[src/rtl/mac_seq_unit.sv]
// -----------------------------------------------------------------------------
// mac_seq_unit
//
// Sequential multiply-accumulate engine. A start pulse in IDLE captures a term
// count, then `len` operand pairs are accepted over a valid/ready handshake and
// their products are summed into a registered accumulator. A one-cycle `done`
// pulse marks the final result, which stays on `out` until the next start.
//
// Arithmetic is signed or unsigned (SIGNED). On overflow the sum either
// saturates to the nearest bound (SATURATE=1) or wraps modulo 2^ACC_WIDTH.
// In both modes `overflow` is sticky until the next start or reset.
//
// Ports
//   clk       in   rising-edge clock
//   reset     in   asynchronous, active-low reset
//   start     in   begin a dot product (acts only in IDLE)
//   len       in   number of products, captured with start
//   in_valid  in   a/b pair valid this cycle
//   in_ready  out  pair accepted this cycle (high in ACCUM, combinational)
//   a, b      in   operands
//   out       out  accumulator value (registered)
//   busy      out  high in ACCUM and DONE (registered)
//   done      out  one-cycle result pulse (registered)
//   overflow  out  sticky range-overflow flag (registered)
// -----------------------------------------------------------------------------
module mac_seq_unit #(
  parameter int DATA_WIDTH = 2,
  parameter int ACC_WIDTH  = 8,
  parameter int LEN_WIDTH  = 4,
  parameter bit SIGNED     = 1'b0,
  parameter bit SATURATE   = 1'b1
) (
  input  logic                  clk,
  input  logic                  reset,
  input  logic                  start,
  input  logic [LEN_WIDTH-1:0]  len,
  input  logic                  in_valid,
  output logic                  in_ready,
  input  logic [DATA_WIDTH-1:0] a,
  input  logic [DATA_WIDTH-1:0] b,
  output logic [ACC_WIDTH-1:0]  out,
  output logic                  busy,
  output logic                  done,
  output logic                  overflow
);

  localparam int PROD_WIDTH = 2 * DATA_WIDTH;
  localparam int EXT_WIDTH  = ACC_WIDTH + 1;
  localparam int PAD_WIDTH  = EXT_WIDTH - PROD_WIDTH;

  // The extended sum must hold any product plus any accumulator value.
  if (ACC_WIDTH < PROD_WIDTH) begin : g_width_check
    $error("mac_seq_unit: ACC_WIDTH must be >= 2*DATA_WIDTH");
  end

  typedef enum logic [1:0] {
    S_IDLE  = 2'd0,
    S_ACCUM = 2'd1,
    S_DONE  = 2'd2
  } state_t;

  // ---------------------------------------------------------------------------
  // Registers
  // ---------------------------------------------------------------------------
  state_t                 state_q;
  logic [ACC_WIDTH-1:0]   out_q;
  logic [LEN_WIDTH-1:0]   remaining_q;
  logic                   busy_q;
  logic                   done_q;
  logic                   overflow_q;

  // ---------------------------------------------------------------------------
  // Datapath: product, extended sum, range check, clamp/wrap
  // ---------------------------------------------------------------------------
  logic [PROD_WIDTH-1:0]  prod;
  logic [EXT_WIDTH-1:0]   prod_ext;
  logic [EXT_WIDTH-1:0]   acc_ext;
  logic [EXT_WIDTH-1:0]   sum_ext;
  logic                   range_err;
  logic [ACC_WIDTH-1:0]   acc_d;
  logic                   ovf_d;

  localparam logic [ACC_WIDTH-1:0] U_MAX = {ACC_WIDTH{1'b1}};
  localparam logic [ACC_WIDTH-1:0] S_MAX = {1'b0, {(ACC_WIDTH-1){1'b1}}};
  localparam logic [ACC_WIDTH-1:0] S_MIN = {1'b1, {(ACC_WIDTH-1){1'b0}}};

  // NOTE: every signal written in an always_comb gets a default first, so no
  // path through the block can leave it unassigned and infer a latch.
  always_comb begin
    prod      = '0;
    prod_ext  = '0;
    acc_ext   = '0;
    sum_ext   = '0;
    range_err = 1'b0;
    acc_d     = out_q;
    ovf_d     = 1'b0;

    if (SIGNED) begin
      // A signed product of two DATA_WIDTH operands always fits PROD_WIDTH.
      prod     = PROD_WIDTH'($signed(a) * $signed(b));
      prod_ext = {{PAD_WIDTH{prod[PROD_WIDTH-1]}}, prod};
      acc_ext  = {out_q[ACC_WIDTH-1], out_q};
      sum_ext  = prod_ext + acc_ext;
      // The extra top bit disagreeing with the result sign means the true
      // sum is outside the signed range.
      range_err = sum_ext[EXT_WIDTH-1] ^ sum_ext[ACC_WIDTH-1];
    end else begin
      prod     = {{DATA_WIDTH{1'b0}}, a} * {{DATA_WIDTH{1'b0}}, b};
      prod_ext = {{PAD_WIDTH{1'b0}}, prod};
      acc_ext  = {1'b0, out_q};
      sum_ext  = prod_ext + acc_ext;
      // Products are non-negative, so only the upper bound can be crossed.
      range_err = sum_ext[EXT_WIDTH-1];
    end

    ovf_d = range_err;
    if (range_err && SATURATE) begin
      if (SIGNED) begin
        // Bit ACC_WIDTH of the extended sum is the true sign of the result.
        acc_d = sum_ext[EXT_WIDTH-1] ? S_MIN : S_MAX;
      end else begin
        acc_d = U_MAX;
      end
    end else begin
      acc_d = sum_ext[ACC_WIDTH-1:0];
    end
  end

  // ---------------------------------------------------------------------------
  // Control FSM with registered outputs
  // ---------------------------------------------------------------------------
  // NOTE: all state below uses non-blocking assignments so every register
  // samples pre-edge values, independent of statement order.
  // NOTE: every register here is a control or datapath flop with a defined
  // reset value; there is no memory array that would need to go unreset.
  always_ff @(posedge clk or negedge reset) begin
    if (!reset) begin
      state_q     <= S_IDLE;
      out_q       <= '0;
      remaining_q <= '0;
      busy_q      <= 1'b0;
      done_q      <= 1'b0;
      overflow_q  <= 1'b0;
    end else begin
      case (state_q)
        S_IDLE: begin
          done_q <= 1'b0;
          // Any in_valid seen here is ignored: pairs are only taken in ACCUM.
          if (start) begin
            out_q       <= '0;
            overflow_q  <= 1'b0;
            remaining_q <= len;
            busy_q      <= 1'b1;
            if (len != '0) begin
              state_q <= S_ACCUM;
            end else begin
              // Empty dot product: report a zero result straight away.
              state_q <= S_DONE;
              done_q  <= 1'b1;
            end
          end
        end

        S_ACCUM: begin
          // in_ready is high throughout ACCUM, so in_valid alone is an accept.
          if (in_valid) begin
            out_q       <= acc_d;
            overflow_q  <= overflow_q | ovf_d;
            remaining_q <= remaining_q - 1'b1;
            if (remaining_q == LEN_WIDTH'(1)) begin
              state_q <= S_DONE;
              done_q  <= 1'b1;
            end
          end
        end

        S_DONE: begin
          // Result holds on out until the next start.
          done_q  <= 1'b0;
          busy_q  <= 1'b0;
          state_q <= S_IDLE;
        end

        default: begin
          state_q <= S_IDLE;
          done_q  <= 1'b0;
          busy_q  <= 1'b0;
        end
      endcase
    end
  end

  // ---------------------------------------------------------------------------
  // Outputs
  // ---------------------------------------------------------------------------
  assign in_ready = (state_q == S_ACCUM);
  assign out      = out_q;
  assign busy     = busy_q;
  assign done     = done_q;
  assign overflow = overflow_q;

endmodule

[config.mk]
export PLATFORM = ihp-sg13g2
export DESIGN_NAME = mac_seq_unit
export DESIGN_NICKNAME = d
export VERILOG_FILES = /design/src/rtl/mac_seq_unit.sv
export SDC_FILE = /design/constraint.sdc
export NUM_CORES = 1
export LEC_CHECK = 0
export BUFFER_PORTS_ARGS = -buffer_cell sg13g2_buf_2
export CAP_MARGIN = 20
export CORE_MARGIN = 20
export CORE_UTILIZATION = 39
export CTS_BUF_LIST = sg13g2_buf_2 sg13g2_buf_4 sg13g2_buf_8
export DETAILED_ROUTE_END_ITERATION = 8
export GPL_ROUTABILITY_DRIVEN = 0
export GPL_TIMING_DRIVEN = 0
export HOLD_SLACK_MARGIN = 0.03
export MAX_ROUTING_LAYER = Metal4
export SLEW_MARGIN = 40
export SYNTH_ARGS = -nofsm -noshare
export SYNTH_HDL_FRONTEND = slang
export SYNTH_SLANG_ARGS = --single-unit
[constraint.sdc]
create_clock -name clk -period 1.95 [get_ports clk]
set_input_delay 0.2925 -clock clk [delete_from_list [all_inputs] [get_ports clk]]
set_output_delay 0.2925 -clock clk [all_outputs]
set_load 0.05 [all_outputs]
[ihp-sg13g2_excerpts/config.mk]
# From ihp-sg13g2/config.mk (excerpt)
# The design's config.mk overrides what is set with ?=.
export DONT_USE_CELLS += \
sg13g2_lgcp_1 \
sg13g2_sighold \
sg13g2_slgcp_1 \
sg13g2_dfrbp_2
export IO_PLACER_V ?= Metal2
export IO_PLACER_H ?= Metal3
export MIN_ROUTING_LAYER    ?= Metal2
export MAX_ROUTING_LAYER    ?= Metal5
[ihp-sg13g2_excerpts/tech.lef]
# From ihp-sg13g2/lef/sg13g2_tech.lef (excerpt)
LAYER Metal2
  TYPE ROUTING ;
  DIRECTION VERTICAL ;
  PITCH 0.48 ;
  WIDTH 0.20 ;
END Metal2
LAYER Metal3
  TYPE ROUTING ;
  DIRECTION HORIZONTAL ;
  PITCH 0.42 ;
  WIDTH 0.20 ;
END Metal3
LAYER Metal4
  TYPE ROUTING ;
  DIRECTION VERTICAL ;
  PITCH 0.48 ;
  WIDTH 0.20 ;
END Metal4
LAYER Metal5
  TYPE ROUTING ;
  DIRECTION HORIZONTAL ;
  PITCH 0.42 ;
  WIDTH 0.20 ;
END Metal5
# From ihp-sg13g2/lef/sg13g2_stdcell.lef (excerpt)
SITE CoreSite
  CLASS CORE ;
  SIZE 0.48 BY 3.78 ;
END CoreSite
[ihp-sg13g2_excerpts/setRC.tcl]
# From ihp-sg13g2/setRC.tcl (excerpt)
# Resistance in kohm and capacitance in pF, per um of wire. Final timing uses extracted values instead.
set_layer_rc -layer Metal2 -resistance 2.53519E-03 -capacitance 1.69121E-04
set_layer_rc -layer Metal3 -resistance 1.54329E-03 -capacitance 1.82832E-04
set_layer_rc -layer Metal4 -resistance 6.31424E-04 -capacitance 1.66454E-04
set_layer_rc -layer Metal5 -resistance 6.84051E-04 -capacitance 8.57431E-05
set_wire_rc -signal -resistance 2.07259E-03 -capacitance 1.73072E-04
set_wire_rc -clock -resistance 2.48603E-03 -capacitance 1.44812E-04
[ihp-sg13g2_excerpts/cells.lib]
/* Excerpt of the cell library that the flow read, with its values unchanged. It holds, for a
   selection of cell families, the type with the most instances after synthesis of run 1. Some cells
   of the worst setup path after synthesis of run 1 are included. Delay tables are given for some
   arcs of that path. Of an arc's conditions, only those that set its delay on the path are kept.
   The other tables are samples, cut to their first index points. Everything else is left out. */
/* ihp-sg13g2/lib/sg13g2_stdcell_typ_1p20V_25C.lib */
library (sg13g2_stdcell_typ_1p20V_25C) {
  delay_model : table_lookup;
  capacitive_load_unit (1,pf);
  leakage_power_unit : "1pW";
  time_unit : "1ns";
  voltage_unit : "1V";
  input_threshold_pct_fall : 50;
  input_threshold_pct_rise : 50;
  nom_temperature : 25;
  nom_voltage : 1.2;
  output_threshold_pct_fall : 50;
  output_threshold_pct_rise : 50;
  slew_lower_threshold_pct_fall : 20;
  slew_lower_threshold_pct_rise : 20;
  slew_upper_threshold_pct_fall : 80;
  slew_upper_threshold_pct_rise : 80;
  operating_conditions (sg13g2_stdcell_typ_1p20V_25C) {
    process : 1;
    temperature : 25;
    voltage : 1.2;
  }
  lu_table_template (TIMING_DELAY_7x7ds1) {
    variable_1 : input_net_transition;
    variable_2 : total_output_net_capacitance;
  }
  power_lut_template (passive_POWER_7x1ds1) {
    variable_1 : input_transition_time;
  }
  cell (sg13g2_a21oi_1) {
    area : 9.072;
    cell_leakage_power : 114.477;
    pin (Y) {
      direction : "output";
      function : "!((A1*A2)+B1)";
      max_capacitance : 0.3;
    }
    pin (A1) {
      direction : "input";
      capacitance : 0.00301392;
    }
    pin (A2) {
      direction : "input";
      capacitance : 0.00304949;
    }
    pin (B1) {
      direction : "input";
      capacitance : 0.00287829;
    }
  }
  cell (sg13g2_a21oi_2) {
    area : 14.5152;
    pin (Y) {
      direction : "output";
      function : "!((A1*A2)+B1)";
      max_capacitance : 0.6;
      timing () {
        related_pin : "B1";
        timing_sense : negative_unate;
        timing_type : combinational;
        when : "(A1 * !A2)";
        cell_fall (TIMING_DELAY_7x7ds1) {
          index_1 ("0.0186, 0.0966, 0.174, 0.3294, 0.6408, 1.263, 2.5074");
          index_2 ("0.001, 0.0468, 0.078, 0.1296, 0.216, 0.36, 0.6");
          values ( \
            "0.0200406, 0.0739098, 0.108519, 0.165749, 0.261548, 0.421173, 0.687107", \
            "0.0394624, 0.119988, 0.157618, 0.216028, 0.3119, 0.471491, 0.737727", \
            "0.0497939, 0.154382, 0.198627, 0.262377, 0.360806, 0.520725, 0.786384", \
            "0.0622819, 0.205823, 0.262563, 0.340039, 0.450943, 0.616969, 0.883554", \
            "0.0789811, 0.281389, 0.358929, 0.461097, 0.599113, 0.792207, 1.0768", \
            "0.099006, 0.385669, 0.496649, 0.637281, 0.824483, 1.07112, 1.41148", \
            "0.121856, 0.518817, 0.680443, 0.886036, 1.14591, 1.48727, 1.9311" \
          );
        }
      }
    }
    pin (A1) {
      direction : "input";
      capacitance : 0.00581304;
    }
    pin (A2) {
      direction : "input";
      capacitance : 0.00608028;
    }
    pin (B1) {
      direction : "input";
      capacitance : 0.00564011;
    }
  }
  cell (sg13g2_dfrbpq_1) {
    area : 48.9888;
    cell_leakage_power : 510.516;
    pin (Q) {
      direction : "output";
      function : "IQ";
      max_capacitance : 0.3;
    }
    pin (CLK) {
      direction : "input";
      capacitance : 0.00276968;
      internal_power () {
        rise_power (passive_POWER_7x1ds1) {
          index_1 ("0.0186, 0.0966");
          values ( \
            "0.0110468, 0.0106605" \
          );
        }
      }
    }
    pin (D) {
      direction : "input";
      capacitance : 0.00141962;
    }
    pin (RESET_B) {
      direction : "input";
      capacitance : 0.00508666;
    }
    ff (IQ,IQN) {
      clear : "RESET_B'";
      clocked_on : "CLK";
      next_state : "D";
    }
  }
  cell (sg13g2_nand2_1) {
    area : 7.2576;
    cell_leakage_power : 81.2456;
    pin (Y) {
      direction : "output";
      function : "!(A*B)";
      max_capacitance : 0.3;
    }
    pin (A) {
      direction : "input";
      capacitance : 0.00288593;
    }
    pin (B) {
      direction : "input";
      capacitance : 0.00297812;
    }
  }
  cell (sg13g2_nand3_1) {
    area : 9.072;
    pin (Y) {
      direction : "output";
      function : "!(A*B*C)";
      max_capacitance : 0.3;
      timing () {
        related_pin : "B";
        timing_sense : negative_unate;
        timing_type : combinational;
        cell_fall (TIMING_DELAY_7x7ds1) {
          index_1 ("0.0186, 0.0966, 0.174, 0.3294, 0.6408, 1.263, 2.5074");
          index_2 ("0.001, 0.0234, 0.039, 0.0648, 0.108, 0.18, 0.3");
          values ( \
            "0.0533148, 0.188643, 0.281644, 0.435409, 0.692412, 1.12095, 1.83511", \
            "0.0793009, 0.223065, 0.316535, 0.470481, 0.727995, 1.15692, 1.87092", \
            "0.0964369, 0.254611, 0.349713, 0.504202, 0.761771, 1.19054, 1.9057", \
            "0.119542, 0.308527, 0.411013, 0.569884, 0.82877, 1.25777, 1.97299", \
            "0.151558, 0.395689, 0.514605, 0.689952, 0.960926, 1.39386, 2.10871", \
            "0.19783, 0.52577, 0.675432, 0.886294, 1.19177, 1.65365, 2.38264", \
            "0.268195, 0.709684, 0.911292, 1.18024, 1.55747, 2.09096, 2.88425" \
          );
        }
      }
    }
    pin (A) {
      direction : "input";
      capacitance : 0.00287977;
    }
    pin (B) {
      direction : "input";
      capacitance : 0.00300949;
    }
    pin (C) {
      direction : "input";
      capacitance : 0.00297917;
    }
  }
  cell (sg13g2_nor2_1) {
    area : 7.2576;
    cell_leakage_power : 82.9235;
    pin (Y) {
      direction : "output";
      function : "!(A+B)";
      max_capacitance : 0.3;
    }
    pin (A) {
      direction : "input";
      capacitance : 0.00304068;
    }
    pin (B) {
      direction : "input";
      capacitance : 0.00291906;
    }
  }
  cell (sg13g2_o21ai_1) {
    area : 9.072;
    cell_leakage_power : 126.64;
    pin (Y) {
      direction : "output";
      function : "!((A1+A2)*B1)";
      max_capacitance : 0.3;
      timing () {
        related_pin : "B1";
        timing_sense : negative_unate;
        timing_type : combinational;
        when : "(!A1 * A2)";
        cell_rise (TIMING_DELAY_7x7ds1) {
          index_1 ("0.0186, 0.0966, 0.174, 0.3294, 0.6408, 1.263, 2.5074");
          index_2 ("0.001, 0.0234, 0.039, 0.0648, 0.108, 0.18, 0.3");
          values ( \
            "0.0262113, 0.103863, 0.156151, 0.242507, 0.386914, 0.627693, 1.0289", \
            "0.049992, 0.147256, 0.200681, 0.287231, 0.43188, 0.672791, 1.0747", \
            "0.0625123, 0.18345, 0.241251, 0.329751, 0.474512, 0.715363, 1.11694", \
            "0.0802571, 0.241576, 0.311932, 0.411152, 0.56194, 0.803997, 1.20556", \
            "0.103777, 0.328262, 0.421662, 0.547293, 0.722422, 0.979961, 1.38616", \
            "0.13537, 0.446501, 0.576663, 0.744918, 0.972709, 1.28196, 1.72688", \
            "0.176977, 0.604649, 0.788552, 1.02673, 1.33513, 1.7471, 2.29607" \
          );
        }
      }
    }
    pin (A1) {
      direction : "input";
      capacitance : 0.00337155;
    }
    pin (A2) {
      direction : "input";
      capacitance : 0.0033406;
    }
    pin (B1) {
      direction : "input";
      capacitance : 0.00320963;
    }
  }
}
# Yosys cells after proc, flatten, opt, wreduce, memory -nomap -nowiden

Cells that the tools add are included.

$lt $le $gt $ge: 0
Bitwise gates (word level): 2
Equal/unequal tests: 5
Div/mod/pow operators: 0
Multipliers: 1
Mux-type cells: 22
Reduce and logical (&&, ||, !) cells: 7
Add/subtract/negate cells: 2
Shifts and indexed selects: 0

Operator list:

| operator                                          | number |
|---|---|
| two-way mux 8 bit                                 | 3 |
| case mux 8 bit (2 select lines)                   | 1 |
| adder 4 x 8 -> 9 bit                              | 1 |
| two-way mux 2 bit                                 | 4 |
| two-way mux 4 bit                                 | 2 |
| case mux 4 bit (2 select lines)                   | 1 |
| two-way mux 1 bit                                 | 7 |
| case mux 1 bit (2 select lines)                   | 3 |
| AND reduction 3 bit                               | 2 |
| == test 4 x 1 -> 1 bit (second input constant)    | 1 |
| multiplier 2 x 2 -> 4 bit                         | 1 |
| != test 2 bit (second input constant)             | 2 |
| case mux 2 bit (2 select lines)                   | 1 |
| AND reduction 2 bit                               | 2 |
| nonzero test 4 bit                                | 1 |
| subtractor 4 x 1 -> 4 bit (second input constant) | 1 |
| == test 2 x 1 -> 1 bit (second input constant)    | 1 |
| logical NOT 2 bit                                 | 1 |
| != test 2 x 1 -> 1 bit (second input constant)    | 1 |
| nonzero test 2 bit                                | 1 |
| inverter 1 bit                                    | 1 |
| OR 1 bit                                          | 1 |

Bits of input ports: 12
Memory bits (read-only): 0
Memories: 0
Bits in latches: 0
Memory bits (writable): 0
Register bits: 17

# Depth between registers and ports, before layout

Gate-level depths: netlist of run 1.

Depth in word-level cells: 5
Gate-level depth with buffers: 9
Gate-level depth less buffers: 7

# Worst setup path after synthesis of run 1

OpenSTA, ideal clock, no wires.

Path kind: reg-to-reg
From: register out_q[1] (netlist: out[1])
To: register out_q[6] (netlist: out[6])
Clock period less this slack: 1.323 ns
Data required time: 1.832 ns
Stages on the path, launching flop included: 9
Slack: 0.627 ns
Library setup time: 0.118 ns
Arrival: 1.205 ns
Path buffers: 2
Path through: dfrbpq_1 > buf_4 > nand3_1 > o21ai_1 > a21oi_2 > o21ai_1 > buf_4 > nand3_1 > mux2_1

Cells in the longest elaborated chain, start to end: 4

Ends and longest elaborated chain:

| element                         | line | text |
|---|---|---|
| start: declaration              | 66   | `logic [ACC_WIDTH-1:0] out_q;` |
| start signal: assignment        | 139  | `out_q <= '0;` |
| start signal: assignment        | 150  | `out_q <= '0;` |
| start signal: assignment        | 167  | `out_q <= acc_d;` |
| adder 4 x 8 -> 9 bit            | 111  | `sum_ext = prod_ext + acc_ext;` |
| two-way mux 8 bit               | 117  | `if (range_err && SATURATE) begin` |
| two-way mux 8 bit               | 166  | `if (in_valid) begin` |
| case mux 8 bit (2 select lines) | 145  | `case (state_q)` |

Every way passes these cells. The select of a mux whose other input is x is not followed.
A chain may end at the register's enable or synchronous reset.

# Worst setup path after layout of run 1

Same ends and word-level chain as after synthesis.

# Cells and area after synthesis of run 1, for the excerpt's cell types

Instances and area:

| cell             | number | area (um^2) |
|---|---|---|
| a21oi_1          | 19     | 172.4 |
| dfrbpq_1         | 17     | 832.8 |
| o21ai_1          | 15     | 136.1 |
| nand2_1          | 12     | 87.1 |
| nor2_1           | 10     | 72.6 |
| nand3_1          | 7      | 63.5 |
| a21oi_2          | 3      | 43.5 |
| other types (21) | 69     | 752.7 |
| total            | 152    | 2,160.7 |

# Slew, load and delay along the worst setup path after synthesis of run 1

OpenSTA, ideal clock, no wires.

Path kind: reg-to-reg
Clock arrival at the launching flip-flop: 0.0000 ns

Arcs:

| cell     | arc      | edges        | input transition (ns) | fanout | load (pF) | cell delay (ns) | output arrival (ns) |
|---|---|---|---|---|---|---|---|
| dfrbpq_1 | CLK -> Q | rise -> rise | 0.0000                | 4      | 0.0648    | 0.3276          | 0.3276 |
| buf_4    | A -> X   | rise -> rise | 0.2688                | 10     | 0.0293    | 0.1941          | 0.5217 |
| nand3_1  | C -> Y   | rise -> fall | 0.0562                | 1      | 0.0031    | 0.0826          | 0.6043 |
| o21ai_1  | B1 -> Y  | fall -> rise | 0.0531                | 2      | 0.0114    | 0.0769          | 0.6813 |
| a21oi_2  | B1 -> Y  | rise -> fall | 0.1496                | 1      | 0.0033    | 0.0514          | 0.7326 |
| o21ai_1  | A1 -> Y  | fall -> rise | 0.0759                | 1      | 0.0039    | 0.1082          | 0.8408 |
| buf_4    | A -> X   | rise -> rise | 0.0788                | 9      | 0.0274    | 0.1249          | 0.9656 |
| nand3_1  | B -> Y   | rise -> fall | 0.0462                | 1      | 0.0050    | 0.0872          | 1.0529 |
| mux2_1   | S -> X   | fall -> rise | 0.1056                | 1      | 0.0014    | 0.1525          | 1.2054 |

Arrival: 1.2054 ns
Data required time: 1.8322 ns
Slack: 0.6268 ns

==> flow_metrics.tcl, run 1 <==
set metrics [dict create \
    min_period_ns 1.576 \
    overflow 0 \
    synth_warnings 1 \
    fin_worst_skew_ns 0.003346 \
    clock.fmax_ghz 0.6345 \
    clk_path_buf_depth 2 \
    via_per_inst 6.094 \
    maxCapViolations 0 \
    drcViolationCount 0 \
    insertion_delay_ns 0.18 \
    rows 18 \
    finalSetupViolations 0 \
    die_w_um 114.4 \
    tightestPinTransition_ns 0.2382 \
    critPathCaptureType "flip-flop" \
    nFillCells 303 \
    slew-limit-headroom 0.9050 \
    timing.final.ws_setup_ns 0.3739 \
    grt_first_pass_wirelength_mm 6.933 \
    reg2reg_to "out[6]$_DFFE_PN0P_" \
    htree_levels 2 \
    antenna_found_initial 0 \
    min_path_type "in -> reg" \
    cts_tree "done" \
    critPathLaunchType "flip-flop" \
    reg2reg_slack_ns 0.37 \
    synth_simple_gate_area_share 0.2612 \
    period_share 0.8083 \
    ir_worst_vdd_mv 6.052 \
    p_per_area_nw_per_um2 541.4 \
    hold-path-endpoint "out[5]$_DFFE_PN0P_" \
    n_antenna_cell 0 \
    hold_buffers 0 \
    grt_max_degree 9 \
    p_leak_uw 0.1696 \
    finalHoldViolCount 0 \
    yosys-top-cells-area "dfrbpq_1 39%, a21oi_1 8.0%, o21ai_1 6.3%" \
    synth_compound_area_frac 0.2191 \
    min-delay-start "start" \
    dp_hpwl_mm 3.348 \
    synth_xor_area_frac 0.02687 \
    initial_utilization 0.4297 \
    drive_above_1_share 0.2251 \
    core_region_area_um2 5030 \
    wl_mm 4.228 \
    synth_cell_types 28 \
    dp_worst_setup_slack_ns 0.2795 \
    ys_seq_area_frac 0.3854 \
    first_pass_iters 4 \
    synth_area_um2 2161 \
    vias 1164 \
    ys.flop_type "dfrbpq_1" \
    syn_inst 152 \
    status "finished clean" \
    die_y_um 114.4 \
    drtAntennaViolNets 0 \
    ys_ff_latch 17 \
    crit_type "reg -> reg" \
    cp.arrival_ns 1.64 \
    cts_root_buf "buf_4" \
    wl_per_cell_um 22.14 \
    cts_resized 0 \
    taps 0 \
    r2r_cells 10 \
    synthesis.nets 164 \
    synth_comb_area_leader "simple AND/OR/NAND/NOR gates" \
    critical_path_required_ns 2.02 \
    tns_ns 0 \
    holdPathStages 2 \
    grt_usage 0.06659 \
    area.growth.synth_to_final_pct 16.29 \
    clk_pin_slew_ns 0.04 \
    ios 24 \
    grt_setup_unrepaired "no" \
    drv_fanout 0 \
    port_buffers 21 \
    grt_pass1_vias 1211 \
    worstReg2RegStart "out[1]$_DFFE_PN0P_" \
    dieArea_um2 13100 \
    synth.area.mux_share 0.01679 \
    clock-sinks 17 \
    slew_violations 0 \
    cts_buffers 5 \
    cp_max_fo 8 \
    fin_nets 202 \
    avgSynthCellArea_um2 14.22 \
    cts_setup_buffers 0 \
    first_iter_violations 45 \
    yosysTopAreaCellShare 0.3854 \
    yosysTopAreaCell "dfrbpq_1" \
]
[cell usage after synthesis, types with 4 or more instances]
library cell   n
nor3_1         4
xnor2_1        4
and2_2         4
a21oi_1       19
nand2b_1       6
nor2_1        10
and2_1         6
nand4_1        5
dfrbpq_1      17
o21ai_1       15
inv_1          9
nand2_1       12
a22oi_1        6
nand3_1        7
[through the flow]
| stage | util | std cells | cell area (um^2) | hold slack [ns] | total power [uW] |
|---|---|---|---|---|---|
| floorplan | - | 152 | 2161 | 0.2751 | 1041 |
| global placement | 0.4675 | 173 | 2351 | 0.2812 | 1155 |
| detailed placement | 0.4820 | 183 | 2424 | 0.2824 | 1180 |
| CTS | 0.4996 | 191 | 2513 | 0.2804 | 1365 |
| global route | 0.4996 | 191 | 2513 | 0.2867 | 1437 |
| finish | 0.4996 | 191 | 2513 | 0.2822 | 1361 |
[metal layers]
layer,wire length [um],vias up,share of wire,GRT usage
Metal3,1971,13,0.47,0.08117
Metal2,2212,527,0.52,0.1139
Metal1,-,624,-,-
Metal4,44,0,0.010,0
Metal5,0,-,0,-
[worst max path at each step]
stage	start	endpoint	slack (ns)	cells past startpoint
after CTS	out[1]$_DFFE_PN0P_	out[6]$_DFFE_PN0P_	0.38	10
after floorplan	out[1]$_DFFE_PN0P_	out[6]$_DFFE_PN0P_	0.63	8
after detailed placement	b[1]	out[6]$_DFFE_PN0P_	0.28	11
final	out[1]$_DFFE_PN0P_	out[6]$_DFFE_PN0P_	0.37	10
after global placement	b[1]	out[4]$_DFFE_PN0P_	0.62	9
after global routing	out[1]$_DFFE_PN0P_	out[6]$_DFFE_PN0P_	0.25	10
[kinds of logic (layout without fill, tap and decap cells)]
kind of cell	Yosys count	after routing
buffers and inverters	19	58
AO/OA/AOI/OAI	47	47
multiplexers	2	2
XOR/XNOR	4	4
flip-flops	17	17
AND/OR/NAND/NOR	63	63
[registers in the layout, indices dropped and copies added, names as in the netlist]
name / cells
done: 1
state_q: 2
remaining_q: 4
out: 8
busy: 1
overflow: 1
[layout make-up]
| cell class | instances | area [um^2] | share of cell area |
|---|---|---|---|
| buffer | 9 | 139.7 | 0.05560 |
| clock buffer | 5 | 72.58 | 0.02888 |
| clock inverter | 3 | 16.33 | 0.006498 |
| inverter | 10 | 56.25 | 0.02238 |
| multi-input combinational | 116 | 1132 | 0.4505 |
| sequential | 17 | 832.8 | 0.3314 |
| timing repair buffer | 31 | 263.1 | 0.1047 |
[critical path, stage by stage, from the launching register on]
cell and delay [ns]:
dfrbpq_1 0.24, buf_4 0.13, buf_1 0.16, nand3_1 0.12, o21ai_1 0.10, a21oi_2 0.06, o21ai_1 0.11, buf_4 0.11
buf_1 0.15, nand3_1 0.13, mux2_1 0.15
[where the power goes]
part / switching, uW / internal [uW]
clock: 85.4 / 98.7
combinational: 321 / 192
sequential: 54.5 / 609
total: 461 / 900
[placed cells by master (no fill, tap or decap), types with 5 or more instances in the layout]
cell and n:
nand2b_1 6, buf_4 8, a22oi_1 6, nand4_1 5, buf_2 23, and2_1 6
dfrbpq_1 17, o21ai_1 15, nand2_1 12, nor2_1 10, inv_1 12, nand3_1 7
buf_1 11, a21oi_1 19
No activity file was read; power rests on OpenSTA's default activity.
==> run 2: changes to the inputs <==
--- a/config.mk
+++ b/config.mk
@@ -5,6 +5,7 @@
 export SDC_FILE = /design/constraint.sdc
 export NUM_CORES = 1
 export LEC_CHECK = 0
+export ABC_AREA = 1
 export BUFFER_PORTS_ARGS = -buffer_cell sg13g2_buf_2
 export CAP_MARGIN = 20
 export CORE_MARGIN = 20
==> constraint.sdc (replaced) <==
create_clock -name clk -period 1.3 [get_ports clk]
set_input_delay 0.195 -clock clk [delete_from_list [all_inputs] [get_ports clk]]
set_output_delay 0.195 -clock clk [all_outputs]
set_load 0.05 [all_outputs]
==> run 2 against run 1 <==
  * Synthesized cell count is 12% lower
  * Register-to-register slack worse by 0.31 ns
  * First-iteration DRC count is 22% higher
  * Total power is 50% higher
==> flow_metrics.tcl, run 2 <==
set metrics [dict create \
    yosysTopAreaCell "dfrbpq_1" \
    fin_nets 187 \
    clock-sinks 17 \
    insertion_delay_ns 0.19 \
    largest_reg_flops 8 \
    port_buffers 23 \
    wl_per_cell_um 19.57 \
    die_y_um 109.1 \
    die_w_um 109.1 \
    status "finished clean" \
    clk_path_buf_depth 2 \
    taps 0 \
    cts_buffers 5 \
    first_pass_iters 5 \
    synth_warnings 1 \
    overflow 0 \
    first_iter_violations 55 \
    cp_common_cell "nand2_2" \
    total_power_uw 2039 \
    yosys-top-cells-area "dfrbpq_1 45%, nand2_1 13%, nand2_2 5.3%" \
    hold_ws_ns 0.1867 \
    wl_mm 3.445 \
    antenna_found_initial 0 \
    grt_max_degree 9 \
    clock.fmax_ghz 0.8063 \
    final_cell_mix "29 x buf_2, 26 x nand2_1, 18 x inv_1" \
    drv_fanout 0 \
    synth_area_um2 1860 \
    cp_max_fo 4 \
    yosys.cell_count.top_type "nand2_1" \
    slew-limit-headroom 0.8982 \
    finalSetupViolations 0 \
    crit_chain "inv_1 > nor2_2 > nor2b_2 > nand2_2 > nand2_2 > nand2_2 > a21oi_2 > nand3_1 > buf_2 > nand2_2 > nand2_2 > nand2_2" \
    cp_slowest_cell "dfrbpq_2" \
    reg2reg_slack_ns 0.06 \
    ios 24 \
    ir_worst_vdd_mv 7.799 \
    avgSynthCellArea_um2 13.88 \
    p_leak_uw 0.1440 \
    yosysTopAreaCellShare 0.4478 \
    fin_worst_skew_ns 0.008164 \
    r2r_cells 12 \
    synth_cell_types 21 \
    p_per_area_nw_per_um2 901.9 \
    ys_ff_latch 17 \
    worstReg2RegStart "out[0]$_DFFE_PN0P_" \
    dpl_cell_area_um2 2092 \
    htree_levels 2 \
    rows 17 \
    dieArea_um2 11890 \
    drtAntennaViolNets 0 \
    critPathMaxStageDelay_ns 0.20 \
    min_path_type "in -> async" \
    period_share 0.9540 \
    initial_utilization 0.4216 \
    stdcell_count 176 \
    grt_pass1_vias 998 \
    crit_type "reg -> reg" \
    utilization 0.5125 \
    drcViolationCount 0 \
    slew_violations 0 \
    ys_seq_area_frac 0.4478 \
    critPathCaptureType "flip-flop" \
    vias 955 \
    clk_pin_slew_ns 0.06 \
    synthesis.nets 146 \
    critical_path_required_ns 1.38 \
    cts_tree "done" \
    syn_inst 134 \
    min_period_ns 1.240 \
    grt_first_pass_wirelength_mm 5.644 \
    final_common_cell "buf_2" \
    area.growth.synth_to_final_pct 21.56 \
    reg2reg_to "out[1]$_DFFE_PN0P_" \
    finalHoldViolCount 0 \
    cp.arrival_ns 1.32 \
    critPathCapture "out[1]$_DFFE_PN0P_" \
    ys.flop_type "dfrbpq_1" \
    grt_setup_unrepaired "yes" \
    maxCapViolations 0 \
    stdcell_area_um2 2261 \
    synth_commonest_cells "34 x nand2_1, 17 x dfrbpq_1, 16 x inv_1" \
    crit_start "out[0]$_DFFE_PN0P_" \
    n_antenna_cell 0 \
    tightestPinTransition_ns 0.2552 \
    cts_root_buf "buf_2" \
    grt_usage 0.05928 \
    core_region_area_um2 4411 \
    dp.cells 160 \
    via_per_inst 5.426 \
    dp_hpwl_mm 2.671 \
    critPathLaunchType "flip-flop" \
    drive_above_1_share 0.3295 \
]
## run 2: how the worst min path moves through the flow
| stage | to | slack [ns] | cells after the start |
|---|---|---|---|
| after global routing | out[7]$_DFFE_PN0P_ | 0.17 | 1 |
| final | overflow$_DFFE_PN0P_ | 0.19 | 1 |
| after CTS | overflow$_DFFE_PN0P_ | 0.18 | 1 |
| after detailed placement | out[0]$_DFFE_PN0P_ | 0.30 | 2 |
| after floorplan | remaining_q[3]$_DFFE_PN0P_ | 0.28 | 2 |
| after global placement | remaining_q[3]$_DFFE_PN0P_ | 0.29 | 2 |
## run 2: repair_timing
| action | 4_1_cts | 5_1_grt |
|---|---|---|
| setup buffers | 1 | 7 |
| hold buffers | 0 | 0 |
| setup endpoints to repair | 7 | 10 |
| pin swaps | 1 | 5 |
| resized for setup | 0 | 13 |
## run 2: cell families (layout without fill, tap and decap cells)
group,Yosys count,in the layout,share of synthesized area
flops,17,17,0.4478
xor+xnor,8,8,0.06244
simple gates,73,73,0.3307
buf+inv,17,59,0.05463
compound gates,19,19,0.1044
## run 2: per-layer routing
metal	up-vias	wire length [um]	GRT usage
Metal4	0	81	0
Metal5	-	0	-
Metal2	417	1837	0.1022
Metal1	519	-	-
Metal3	19	1526	0.07139
## run 2: worst max-delay path, delay by kind of cell (launching register included)
| kind | cells | cell delay, ns |
|---|---|---|
| AO/OA/AOI/OAI | 1 | 0.11 |
| buffers and inverters | 2 | 0.18 |
| flip-flops | 1 | 0.20 |
| AND/OR/NAND/NOR | 9 | 0.64 |
## run 2: cell type report
cell class / instances / area (um^2)
clock inverters: 3 / 16.33
clock buffers: 5 / 45.36
multi-input cells: 100 / 968.9
plain buffers: 1 / 14.52
inverters: 16 / 88.91
repair buffers: 34 / 290.3
flip-flops and latches: 17 / 836.4
fillers: 266 / 2150
## run 2: metrics by stage
step | setup TNS (ns) | setup slack, ns
3_5_place_dp | -0.6007 | -0.09558
4_1_cts | 0 | 0.003843
3_3_place_gp | -0.2075 | -0.05141
5_1_grt | -0.2207 | -0.06190
2_1_floorplan | 0 | 0.01209
6_report | 0 | 0.05979
## run 2: power breakdown
group          internal (uW)  switching (uW)
registers                952            76.3
clock network           83.4             125
logic                    290             512
total                   1330             714
